`config.mk`:
```
export PLATFORM = ihp-sg13g2
export DESIGN_NAME = obstacle_spawner
export DESIGN_NICKNAME = d
export VERILOG_FILES = /design/src/rtl/obstacle_spawner.sv
export SDC_FILE = /design/constraint.sdc
export NUM_CORES = 1
export LEC_CHECK = 0
export CAP_MARGIN = 10
export CORE_MARGIN = 20
export CORE_UTILIZATION = 40
export DETAILED_ROUTE_END_ITERATION = 10
export DONT_BUFFER_PORTS = 1
export SLEW_MARGIN = 20
export SYNTH_ARGS = -nofsm -noshare
export SYNTH_HDL_FRONTEND = slang
export SYNTH_SLANG_ARGS = --single-unit
```
`constraint.sdc`:
```
create_clock -name clk_i -period 2.1 [get_ports clk_i]
set_input_delay 0.21 -clock clk_i [delete_from_list [all_inputs] [get_ports clk_i]]
set_output_delay 0.21 -clock clk_i [all_outputs]
set_load 0.005 [all_outputs]
```
`src/rtl/obstacle_spawner.sv`:
```
// Decides when the next cactus may spawn and which sprite it uses; gap = level-scaled minimum + LFSR extra.
// Latency: spawn_o rises 1 clk after the gap-completing frame, falls 1 clk after the accepting frame; held while the cactus stage is busy.
module obstacle_spawner #(
    parameter logic [15:0] LFSR_SEED  = 16'hACE1,
    parameter logic [7:0]  MIN_GAP    = 8'd40,
    parameter logic [7:0]  LEVEL_STEP = 8'd8,
    parameter logic [7:0]  GAP_FLOOR  = 8'd16,
    parameter logic [7:0]  GAP_MASK   = 8'h3F
) (
    input  logic        clk_i,
    input  logic        rst_i,
    input  logic        next_frame_i,
    input  logic        enable_i,
    input  logic [1:0]  level_i,
    input  logic        obstacle_idle_i,
    output logic        spawn_o,
    output logic [1:0]  rand_o,
    output logic [15:0] spawn_count_o
);

    localparam logic [1:0] ST_IDLE  = 2'd0;
    localparam logic [1:0] ST_WAIT  = 2'd1;
    localparam logic [1:0] ST_ARMED = 2'd2;

    logic [1:0]  state;
    logic [15:0] lfsr;
    logic [15:0] lfsr_step;
    logic [15:0] lfsr_nxt;
    logic [8:0]  frame_cnt;
    logic [8:0]  gap;
    logic [8:0]  gap_sum;
    logic [8:0]  gap_new;
    logic [10:0] eff_diff;
    logic [7:0]  eff;
    logic [9:0]  frame_inc;
    logic        accept;

    always_comb begin
        lfsr_step = (lfsr >> 1) ^ (lfsr[0] ? 16'hB400 : 16'h0000);
        lfsr_nxt  = (lfsr_step == 16'h0000) ? LFSR_SEED : lfsr_step;
    end

    // Subtraction done at 11 bits: bit 10 flags an underflow, which clamps to the floor.
    always_comb begin
        eff_diff = {3'b000, MIN_GAP} - ({3'b000, LEVEL_STEP} * {9'd0, level_i});
        if (eff_diff[10] || (eff_diff < {3'b000, GAP_FLOOR}))
            eff = GAP_FLOOR;
        else
            eff = eff_diff[7:0];
        gap_sum = {1'b0, eff} + {1'b0, lfsr[7:0] & GAP_MASK};
        gap_new = (gap_sum == 9'd0) ? 9'd1 : gap_sum;
    end

    always_comb begin
        frame_inc = {1'b0, frame_cnt} + 10'd1;
        accept    = next_frame_i && obstacle_idle_i;
    end

    always_ff @(posedge clk_i) begin
        if (rst_i) begin
            state         <= ST_IDLE;
            lfsr          <= LFSR_SEED;
            frame_cnt     <= 9'd0;
            gap           <= 9'd0;
            spawn_o       <= 1'b0;
            rand_o        <= 2'd0;
            spawn_count_o <= 16'd0;
        end else begin
            lfsr <= lfsr_nxt;
            if (!enable_i) begin
                state     <= ST_IDLE;
                spawn_o   <= 1'b0;
                frame_cnt <= 9'd0;
            end else begin
                case (state)
                    ST_IDLE: begin
                        state         <= ST_WAIT;
                        gap           <= gap_new;
                        frame_cnt     <= 9'd0;
                        spawn_count_o <= 16'd0;
                    end
                    ST_WAIT: begin
                        if (next_frame_i) begin
                            frame_cnt <= frame_inc[8:0];
                            if (frame_inc >= {1'b0, gap}) begin
                                state   <= ST_ARMED;
                                spawn_o <= 1'b1;
                                rand_o  <= lfsr[3:2];
                            end
                        end
                    end
                    ST_ARMED: begin
                        if (accept) begin
                            state     <= ST_WAIT;
                            spawn_o   <= 1'b0;
                            frame_cnt <= 9'd0;
                            gap       <= gap_new;
                            if (spawn_count_o != 16'hFFFF)
                                spawn_count_o <= spawn_count_o + 16'd1;
                        end
                    end
                    default: begin
                        state   <= ST_IDLE;
                        spawn_o <= 1'b0;
                    end
                endcase
            end
        end
    end

endmodule

```
==> summary.txt, run 1 <==
==========================================================================================
Run status                                                                    complete, no violations
Number of hold-repair buffers added at the cts stage                                     0
Clock edge transition at the registers on the reported setup and hold paths          50 ps
DPL Wire Length                                                                    6.66 mm
Floorplan die height                                                                156 um
Number of hold violations in the final report                                            0
Combinational cell fraction of total power                                            6.4%
Primary FF master, synth                                                          dfrbpq_1
Area share of the largest cell type after synthesis                                  48.2%
Top post-synthesis cells by count                                             dfrbpq_1 (53), a21oi_1 (40), nor2_1 (36)
Unrepaired setup endpoints after global routing                                      false
Global-route wire length before repair                                             14.7 mm
Maximum buffer depth of the clock tree                                                   2
Sink count of the clock tree                                                            53
Setup violators final                                                                    0
Instance count after placement with tap cells included                                 393
Violation count after the first detailed-route iteration                               102
# rows                                                                                  30
Die Span X                                                                          156 um
Type of element capturing the critical path                                       register
Fraction of power spent switching nets                                               16.3%
Psw                                                                                 312 uW
Library cell with the highest instance count after synthesis                      dfrbpq_1
Largest net degree at the start of global routing                                       31
Top-Level Pins                                                                          26
Tapcell Cnt                                                                              0
Post-CTS Repair Setup Buffers                                                            0
Post-DR wirelength/cell                                                            21.7 um
Total congestion overflow after global routing                                           0
Worst relative slew slack                                                            87.9%
Setup TNS                                                                             0 ps
Sequential cell fraction of total power                                              73.7%
Number of global-route vias before repair                                             2448
Number of max-fanout violations in the final report                                      0
Finished Core Util                                                                   44.1%
Number of standard cells after synthesis                                               342
Clock tree from TritonCTS                                                            built
First-pass iteration count of the detailed router                                        4
Largest cells by area after synthesis                                         dfrbpq_1 (48%), a21oi_1 (6.7%), o21ai_1 (5.6%), nor2_1 (4.8%), nand2_1 (3.4%)
Parity-gate share of the synthesized area counting xor and xnor cells                1.88%
Largest area contributor in the synthesized netlist                               dfrbpq_1
Least-Margin Pin Slew                                                               303 ps
Area of the core                                                               13100 sq um
# resized after CTS                                                                      0
Largest family of logic cells by synthesized area                             simple AND/OR/NAND/NOR gates
Final slew viol count                                                                    0
Final weighted congestion of routability-driven global placement                     0.480
Count of cell types in the netlist                                                      30
Total number of H-tree levels                                                            3
Synthesized area                                                                5390 sq um
Worst IR drop on VDD                                                               4610 uV
Fin cells                                                                              405
Sequential-to-total area share from yosys stat                                       48.2%
Compound-Gate Fraction of Synth Area                                                 16.8%
Root Buffer Master                                                                   buf_4
Critical path class                                                           register to register
Antenna-violating nets left                                                              0
Initial antenna violation count                                                          0
Period utilization                                                                   85.5%
Area share of and/or/nand/nor cells after synthesis                                  26.3%
Max-Cap Viols                                                                            0
Top achievable clock speed                                                         557 MHz
Fraction of final layout cells with drive strength greater than 1                    2.96%
Min-Delay Path Class                                                          input pin to register
Avg Inst Size Synth                                                             15.8 sq um
Count of state elements after synthesis                                                 53
Total CTS buffers                                                                        9
GRT Overall Usage                                                                    5.23%
Count of nets after finishing                                                          411
Vias per inst                                                                         5.99
Critical Path RT                                                                   2210 ps
I/O Buffers                                                                              0
Leakage power summed over all cells                                               0.468 uW
Int Power                                                                          1600 uW
Initial Utilization                                                                  41.1%
Synth-to-Final Area Change                                                           7.27%
Latest clock arrival within the worst-skew pair                                     230 ps
# DRC                                                                                    0
Register cell area after layout                                                 2600 sq um
Yosys Warn Count                                                                         1
Fraction of synthesized area in multiplexers                                         1.01%
Multi-input gate area                                                           2480 sq um
Power density over the cells                                                   330 nW/um^2
# diodes                                                                                 0
Number of vias after detailed routing                                                 2426
Clk pwr share                                                                        19.8%
Max Clock Skew                                                                     4.17 ps
Min Clock Period, post-route                                                       1790 ps
Startpoint kind of the worst setup timing path                                    register
Filler Cell Count                                                                      838
Largest fanout of any net on the critical path                                           7
Total length of routed wires                                                       8.81 mm
DIE AREA                                                                       24400 sq um
WP data arrival                                                                    1900 ps
==========================================================================================
## metal layers
layer	vias up	track usage (%)	routed length, um
Metal1	1311	-	-
Metal2	1078	13.9	5040
Metal3	37	7.80	3620
Metal4	0	0	146
Metal5	-	0	0
## layout by cell type (no fill, tap or decap), types with 13 or more instances in the layout
| cell type | instances |
|---|---|
| nor2_1 | 36 |
| inv_1 | 16 |
| a21oi_1 | 40 |
| o21ai_1 | 33 |
| nand2b_1 | 15 |
| nand2_1 | 25 |
| and2_1 | 13 |
| buf_1 | 15 |
| tiehi | 53 |
| dfrbpq_1 | 53 |
## critical path: stages, from the launching register on
cell and delay, ps:
dfrbpq_1 260, nand4_1 290, nor3_2 270, and4_1 260, a21o_1 200, buf_1 160, a21o_1 100, a22oi_1 70
nor2_1 60
## cells by family after synthesis
kind of cell,count (synthesis)
AO/OA/AOI/OAI,92
multiplexers,3
flip-flops,53
AND/OR/NAND/NOR,157
buffers and inverters,29
XOR/XNOR,7
other,1
## area by class of cell
| class | count | share of cell area [%] |
|---|---|---|
| clock inverter | 3 | 0.282 |
| clock buffer | 9 | 2.26 |
| tie | 53 | 6.65 |
| inverter | 13 | 1.22 |
| timing repair buffer | 15 | 1.88 |
| sequential | 53 | 44.9 |
| multi-input combinational | 259 | 42.8 |
## sequential cells by signal, indices dropped and copies added (netlist names)
name,count
state,2
spawn_count_o,16
rand_o,2
gap,7
lfsr,16
spawn_o,1
frame_cnt,9
## path summary, 6_finish.rpt
path,slack (ps),startpoint,endpoint,cells past startpoint
worst max-delay path,310,spawn_count_o[1],spawn_count_o[3],8
worst min register to register,280,lfsr[10],lfsr[9],1
worst max register to register,310,spawn_count_o[1],spawn_count_o[3],8
worst min-delay path,30,rst_i,gap[1],1
## per-stage QoR
stage                     area [sq um]  setup WS (ps)  hold slack (ps)  power, uW
after floorplan                   5770            648              254       1530
final                             5780            305             27.6       1910
after global routing              5780            144             19.7       1980
after CTS                         5780            302             30.0       1930
after global placement            5640            387              272       1540
after detailed placement          5640            325              268       1550
## power groups by stage
stage / clock network [uW] / registers, uW / logic [uW]
2_1_floorplan: 0 / 1420 / 110
3_3_place_gp: 0 / 1430 / 119
3_5_place_dp: 0 / 1430 / 121
4_1_cts: 397 / 1410 / 122
5_1_grt: 435 / 1410 / 140
6_report: 378 / 1410 / 123
Power figures use the tool's default switching activity.
==> run 2, diff against run 1 <==
--- a/config.mk
+++ b/config.mk
@@ -6,10 +6,13 @@
 export NUM_CORES = 1
 export LEC_CHECK = 0
 export CAP_MARGIN = 10
+export CORE_ASPECT_RATIO = 1.2
 export CORE_MARGIN = 20
 export CORE_UTILIZATION = 40
+export CTS_BUF_LIST = sg13g2_buf_4
 export DETAILED_ROUTE_END_ITERATION = 10
 export DONT_BUFFER_PORTS = 1
+export HOLD_SLACK_MARGIN = 0.1
 export SLEW_MARGIN = 20
 export SYNTH_ARGS = -nofsm -noshare
 export SYNTH_HDL_FRONTEND = slang
==> run 2 against run 1 <==
Against the previous run:
- core utilization is 1.5 points higher
- sequential power about the same
- critical path depth is the same
- power is 0.36% higher
- worst hold slack gained 100 ps
- critical path type unchanged
- critical endpoint is now rand_o[0]
- largest power group unchanged
==> summary.txt, run 2 (synthesized netlist as in run 1, its figures left out) <==
==========================================================================================
Type of element capturing the critical path                                       register   unchanged
Total length of routed wires                                                       9.03 mm   was 8.81 mm
Int Power                                                                          1600 uW   about the same
# DRC                                                                                    0   unchanged
Maximum buffer depth of the clock tree                                                   2   unchanged
Setup slack, reg-to-reg                                                             410 ps   was 310 ps
Length of routed Metal4 wiring                                                      271 um   was 146 um
Clock edge transition at the registers on the reported setup and hold paths          50 ps   about the same
Commonest non-fill, non-tap cells in the layout                               dfrbpq_1 (53), tiehi (53), a21oi_1 (40), nor2_1 (36), o21ai_1 (33)   unchanged
Count of nets after finishing                                                          416   was 411
Largest net degree at the start of global routing                                       27   was 31
Setup violators final                                                                    0   unchanged
Global-route wire length before repair                                             14.6 mm   was 14.7 mm
Number of max-fanout violations in the final report                                      0   unchanged
Fraction of final layout cells with drive strength greater than 1                    2.93%   was 2.96%
Fin cells                                                                              410   was 405
Antenna-violating nets left                                                              0   unchanged
Top-Level Pins                                                                          26   unchanged
Metal3 wire len                                                                    3.87 mm   was 3.62 mm
Min Clock Period, post-route                                                       1690 ps   was 1790 ps
Psw                                                                                 317 uW   was 312 uW
Floorplan die height                                                                167 um   was 156 um
First-pass iteration count of the detailed router                                        4   unchanged
Post-placement worst setup slack                                                    446 ps   was 325 ps
Startpoint kind of the worst setup timing path                                    register   unchanged
Least-Margin Pin Slew                                                               298 ps   was 303 ps
Finished Core Util                                                                   45.6%   was 44.1%
Setup TNS                                                                             0 ps   unchanged
R2r endpoint                                                                     rand_o[0]   was spawn_count_o[3]
Initial Utilization                                                                  42.2%   was 41.1%
Die Span X                                                                          146 um   was 156 um
Setup slack of the critical path after layout                                       408 ps   was 305 ps
Initial antenna violation count                                                          0   unchanged
Synth-to-Final Area Change                                                           8.11%   was 7.27%
GRT Overall Usage                                                                    5.17%   was 5.23%
# diodes                                                                                 0   unchanged
Highest metal layer with signal wires                                               Metal4   unchanged
Total congestion overflow after global routing                                           0   unchanged
Critical Path Source                                                          frame_cnt[2]   was spawn_count_o[1]
Max Clock Skew                                                                     6.24 ps   was 4.17 ps
Final slew viol count                                                                    0   unchanged
Critical Path RT                                                                   2230 ps   was 2210 ps
Area of the core                                                               12800 sq um   was 13100 sq um
I/O Buffers                                                                              0   unchanged
Top achievable clock speed                                                         591 MHz   was 557 MHz
R2r startpoint                                                                frame_cnt[2]   was spawn_count_o[1]
Tapcell Cnt                                                                              0   unchanged
Latest clock arrival within the worst-skew pair                                     240 ps   was 230 ps
Wire length the detailed router placed on Metal2                                   4.89 mm   was 5.04 mm
Number of hold violations in the final report                                            0   unchanged
Combinational cell fraction of total power                                            6.8%   was 6.4%
Number of global-route vias before repair                                             2353   was 2448
Critical path class                                                           register to register   unchanged
Max-Cap Viols                                                                            0   unchanged
Worst IR drop on VDD                                                               2770 uV   was 4610 uV
Total number of H-tree levels                                                            3   unchanged
Sink count of the clock tree                                                            53   unchanged
Leakage power summed over all cells                                               0.449 uW   was 0.468 uW
Worst relative slew slack                                                            88.1%   was 87.9%
Min-Delay Path Class                                                          input pin to register   unchanged
Period utilization                                                                   80.6%   was 85.5%
Worst setup path endpoint                                                        rand_o[0]   was spawn_count_o[3]
Reg2reg path depth                                                                       8   unchanged
Unrepaired setup endpoints after global routing                                      false   unchanged
Sequential cell fraction of total power                                              73.5%   was 73.7%
Largest fanout of any net on the critical path                                           6   was 7
Vias per inst                                                                         6.08   was 5.99
WP data arrival                                                                    1820 ps   was 1900 ps
Violation count after the first detailed-route iteration                               121   was 102
Post-DR wirelength/cell                                                            22.0 um   was 21.7 um
Total CTS buffers                                                                        9   unchanged
Final weighted congestion of routability-driven global placement                     0.477   was 0.480
Number of vias after detailed routing                                                 2494   was 2426
Root Buffer Master                                                                   buf_4   unchanged
Leading registers by flop count                                               lfsr (16), spawn_count_o (16), frame_cnt (9)   unchanged
DIE AREA                                                                       24400 sq um   about the same
Clk pwr share                                                                        19.7%   was 19.8%
Clock tree from TritonCTS                                                            built   unchanged
DPL Wire Length                                                                    6.78 mm   was 6.66 mm
# rows                                                                                  32   was 30
Run status                                                                    complete, no violations   unchanged
Instance count after placement with tap cells included                                 393   unchanged
Power density over the cells                                                   329 nW/um^2   was 330 nW/um^2
Fraction of power spent switching nets                                               16.5%   was 16.3%
==========================================================================================
[run 2: cell count changes in the layout (fill, tap and decap cells not counted), sizes merged]
| cell | change |
|---|---|
| buf | +4 |
| dlygate4sd3 | +1 |
[run 2: layout make-up]
cell class	instances	area, sq um
clock buffer	9	131
clock inverter	3	16.3
fill	789	6940
inverter	13	70.8
multi-input combinational	259	2480
sequential	53	2600
tie	53	385
timing repair buffer	20	154
[run 2: how the worst min path moves through the flow]
stage             start   endpoint  depth (start not counted)
6_report          rst_i  rand_o[1]                          2
5_1_grt           rst_i  rand_o[0]                          2
4_1_cts           rst_i  rand_o[0]                          2
3_5_place_dp   lfsr[15]   lfsr[14]                          1
3_3_place_gp   lfsr[15]   lfsr[14]                          1
2_1_floorplan  lfsr[10]    lfsr[9]                          1
[run 2: what timing repair did]
item / in CTS / in global routing
hold buffers: 1 / 0
hold endpoints to repair: 26 / 0
resized for setup: 0 / 0
setup buffers: 0 / 0
[run 2: per-layer routing]
layer	track usage (%)	vias to the layer above
Metal1	-	1324
Metal2	13.5	1111
Metal3	7.68	59
Metal4	0.206	0
Metal5	0	-
[run 2: metrics by stage]
stage	area (sq um)	hold WS [ps]	power (uW)
final	5830	129	1920
after global placement	5640	258	1550
after global routing	5830	111	1990
after CTS	5800	120	1930
after floorplan	5770	254	1530
after detailed placement	5640	258	1550
[run 2: power groups by stage]
stage	logic (uW)	registers, uW	clock network [uW]
CTS	128	1410	396
detailed placement	122	1430	0
global placement	119	1430	0
global route	149	1410	429
finish	131	1410	378
floorplan	110	1420	0
[run 2: critical path, stage by stage, from the launching register on]
cell      delay (ps)
dfrbpq_1         220
buf_1            120
and4_1           260
o21ai_1           90
a22oi_1          100
o21ai_1          160
a221oi_1         230
nand4_1          230
mux2_1           180
==> run 3, diff against run 2 <==
==> constraint.sdc (replaced) <==
create_clock -name clk_i -period 1.4 [get_ports clk_i]
set_input_delay 0.14 -clock clk_i [delete_from_list [all_inputs] [get_ports clk_i]]
set_output_delay 0.14 -clock clk_i [all_outputs]
set_load 0.005 [all_outputs]
==> run 3 against run 2 <==
Against the previous run:
- the flow now finishes with violations (negative setup slack)
- worst hold slack got worse by 0.77 ps
- first-iteration DRC count up 8.3%
- non-clock buffer count is 44 higher
- sequential share of layout area shrank 3.8 points
- clock power up 57%
- clock-buffer cell count is the same
- cell count grew 12%
- die area unchanged
- largest cell class unchanged
- highest routed layer unchanged
==> summary.txt, run 3 (synthesized netlist as in run 1, its figures left out) <==
==========================================================================================
Worst IR drop on VDD                                                               6860 uV   was 2770 uV
Initial antenna violation count                                                          0   unchanged
Run status                                                                    complete, but fails checks   was complete, no violations
Maximum buffer depth of the clock tree                                                   2   unchanged
Least-Margin Pin Slew                                                               295 ps   was 298 ps
Largest net degree at the start of global routing                                       21   was 27
DIE AREA                                                                       24400 sq um   unchanged
GRT Overall Usage                                                                    5.61%   was 5.17%
Most common cell after layout, fill and taps aside                                   tiehi
Total number of H-tree levels                                                            3   unchanged
Number of max-fanout violations in the final report                                      0   unchanged
Sink count of the clock tree                                                            53   unchanged
Startpoint kind of the worst setup timing path                                    register   unchanged
Vias per inst                                                                         5.70   was 6.08
WP data arrival                                                                    1540 ps   was 1820 ps
Min-Delay Path Class                                                          input pin to register   unchanged
Setup violators final                                                                    2   was 0
Number of global-route vias before repair                                             2617   was 2353
Length of routed Metal4 wiring                                                      250 um   was 271 um
Global-route wire length before repair                                             16.0 mm   was 14.6 mm
Stage delay of the slowest cell on the critical path                                240 ps   was 260 ps
Unrepaired setup endpoints after global routing                                       true   was false
# DRC                                                                                    0   unchanged
Worst slack on hold paths                                                           129 ps   about the same
Wire length the detailed router placed on Metal2                                   5.33 mm   was 4.89 mm
Number of vias after detailed routing                                                 2611   was 2494
Metal3 wire len                                                                    4.29 mm   was 3.87 mm
Initial Utilization                                                                  42.2%   unchanged
Type of element capturing the critical path                                       register   unchanged
Count of nets after finishing                                                          460   was 416
Cells along the critical path                                                 and4_2 > mux2_1 > nand4_1 > a21oi_1 > a221oi_1 > nand4_1 > buf_2 > mux2_1   was buf_1 > and4_1 > o21ai_1 > a22oi_1 > o21ai_1 > a221oi_1 > nand4_1 > mux2_1
DPL Wire Length                                                                    7.20 mm   was 6.78 mm
Commonest non-fill, non-tap cells in the layout                               tiehi (53), dfrbpq_1 (49), buf_1 (40), a21oi_1 (37), nor2_1 (36)   was dfrbpq_1 (53), tiehi (53), a21oi_1 (40), nor2_1 (36), o21ai_1 (33)
Top achievable clock speed                                                         702 MHz   was 591 MHz
Total CTS buffers                                                                        9   unchanged
Critical Path RT                                                                   1520 ps   was 2230 ps
Top-Level Pins                                                                          26   unchanged
Min Clock Period, post-route                                                       1430 ps   was 1690 ps
Total congestion overflow after global routing                                           0   unchanged
Antenna-violating nets left                                                              0   unchanged
Final weighted congestion of routability-driven global placement                     0.485   was 0.477
Post-DR wirelength/cell                                                            21.6 um   was 22.0 um
Setup TNS                                                                         -43.4 ps   was 0 ps
Worst relative slew slack                                                            88.2%   was 88.1%
Area of the core                                                               12800 sq um   unchanged
Clock edge transition at the registers on the reported setup and hold paths          50 ps   about the same
Synth-to-Final Area Change                                                           18.6%   was 8.11%
Setup slack of the critical path after layout                                     -25.1 ps   was 408 ps
Leading registers by flop count                                               lfsr (16), spawn_count_o (16), frame_cnt (9)   unchanged
Largest fanout of any net on the critical path                                           6   unchanged
Register cell area after layout                                                 2600 sq um   about the same
Max Clock Skew                                                                     5.68 ps   was 6.24 ps
Setup slack, reg-to-reg                                                             -30 ps   was 410 ps
Multi-input gate area                                                           2500 sq um   was 2480 sq um
Critical path class                                                           register to register   unchanged
Period utilization                                                                    102%   was 80.6%
Leakage power summed over all cells                                               0.421 uW   was 0.449 uW
Die Span X                                                                          146 um   unchanged
Clock tree from TritonCTS                                                            built   unchanged
Number of hold violations in the final report                                            0   unchanged
Latest clock arrival within the worst-skew pair                                     230 ps   was 240 ps
Violations in the final reports                                               negative setup slack
# diodes                                                                                 0   unchanged
Floorplan die height                                                                167 um   unchanged
Violation count after the first detailed-route iteration                               131   was 121
Total length of routed wires                                                       9.87 mm   was 9.03 mm
CP max-delay cell                                                                   and4_2   was and4_1
Power density over the cells                                                   460 nW/um^2   was 329 nW/um^2
Fraction of final layout cells with drive strength greater than 1                    7.21%   was 2.93%
Filler Cell Count                                                                      761   was 789
Max-Cap Viols                                                                            0   unchanged
Root Buffer Master                                                                   buf_4   unchanged
I/O Buffers                                                                              0   unchanged
Final slew viol count                                                                    0   unchanged
# rows                                                                                  32   unchanged
Tapcell Cnt                                                                              0   unchanged
First-pass iteration count of the detailed router                                        4   unchanged
==========================================================================================
run 3: critical path, delay by kind of cell (launching register included):
kind                   cells  cell delay (ps)
buffers and inverters      1              120
muxes                      2              310
DFF                        1              210
and+or+nand+nor            3              450
AOI/OAI and AO/OA          2              230
run 3: final timing paths:
check / cells past startpoint / startpoint / end
setup reg to reg: 8 / frame_cnt[2] / rand_o[1]
hold reg to reg: 1 / lfsr[7] / lfsr[6]
setup / recovery: 8 / frame_cnt[2] / rand_o[1]
hold / removal: 3 / next_frame_i / spawn_o
run 3: per-stage QoR:
| step | instances | instance area [sq um] | utilization [%] | setup slack, ps | total power, uW |
|---|---|---|---|---|---|
| 2_1_floorplan | 394 | 5770 | - | -7.57 | 2290 |
| 4_1_cts | 448 | 6260 | 49.0 | -6.67 | 2950 |
| 5_1_grt | 458 | 6400 | 50.1 | -92.3 | 3050 |
| 3_3_place_gp | 413 | 5790 | 45.4 | -18.5 | 2330 |
| 3_5_place_dp | 413 | 5790 | 45.4 | -68.9 | 2330 |
| 6_report | 458 | 6400 | 50.1 | -25.1 | 2940 |
run 3: power by group:
part	switching [uW]	internal [uW]	total, uW
clock network	340	253	593
registers	27.5	2080	2110
logic	137	106	243
run 3: layout make-up:
| type | instances | area share [%] |
|---|---|---|
| multi-input cells | 259 | 39.1 |
| clock buffers | 9 | 2.04 |
| flip-flops and latches | 53 | 40.7 |
| repair buffers | 64 | 10.4 |
| clock inverters | 7 | 0.596 |
| tie cells | 53 | 6.01 |
| inverters | 13 | 1.11 |
run 3: timing repair:
action | in CTS | in global routing
hold buffers | 13 | 2
hold endpoints to repair | 32 | 2
gates cloned | 0 | 0
pin swaps | 9 | 16
setup endpoints to repair | 4 | 15
setup buffers | 6 | 5
gates resized for setup | 7 | 12
run 3: routing by layer:
| metal | vias up | track usage [%] | share of wire [%] |
|---|---|---|---|
| Metal5 | - | 0 | 0 |
| Metal4 | 0 | 0 | 2.5 |
| Metal3 | 39 | 8.68 | 43 |
| Metal2 | 1159 | 14.4 | 54 |
| Metal1 | 1413 | - | - |
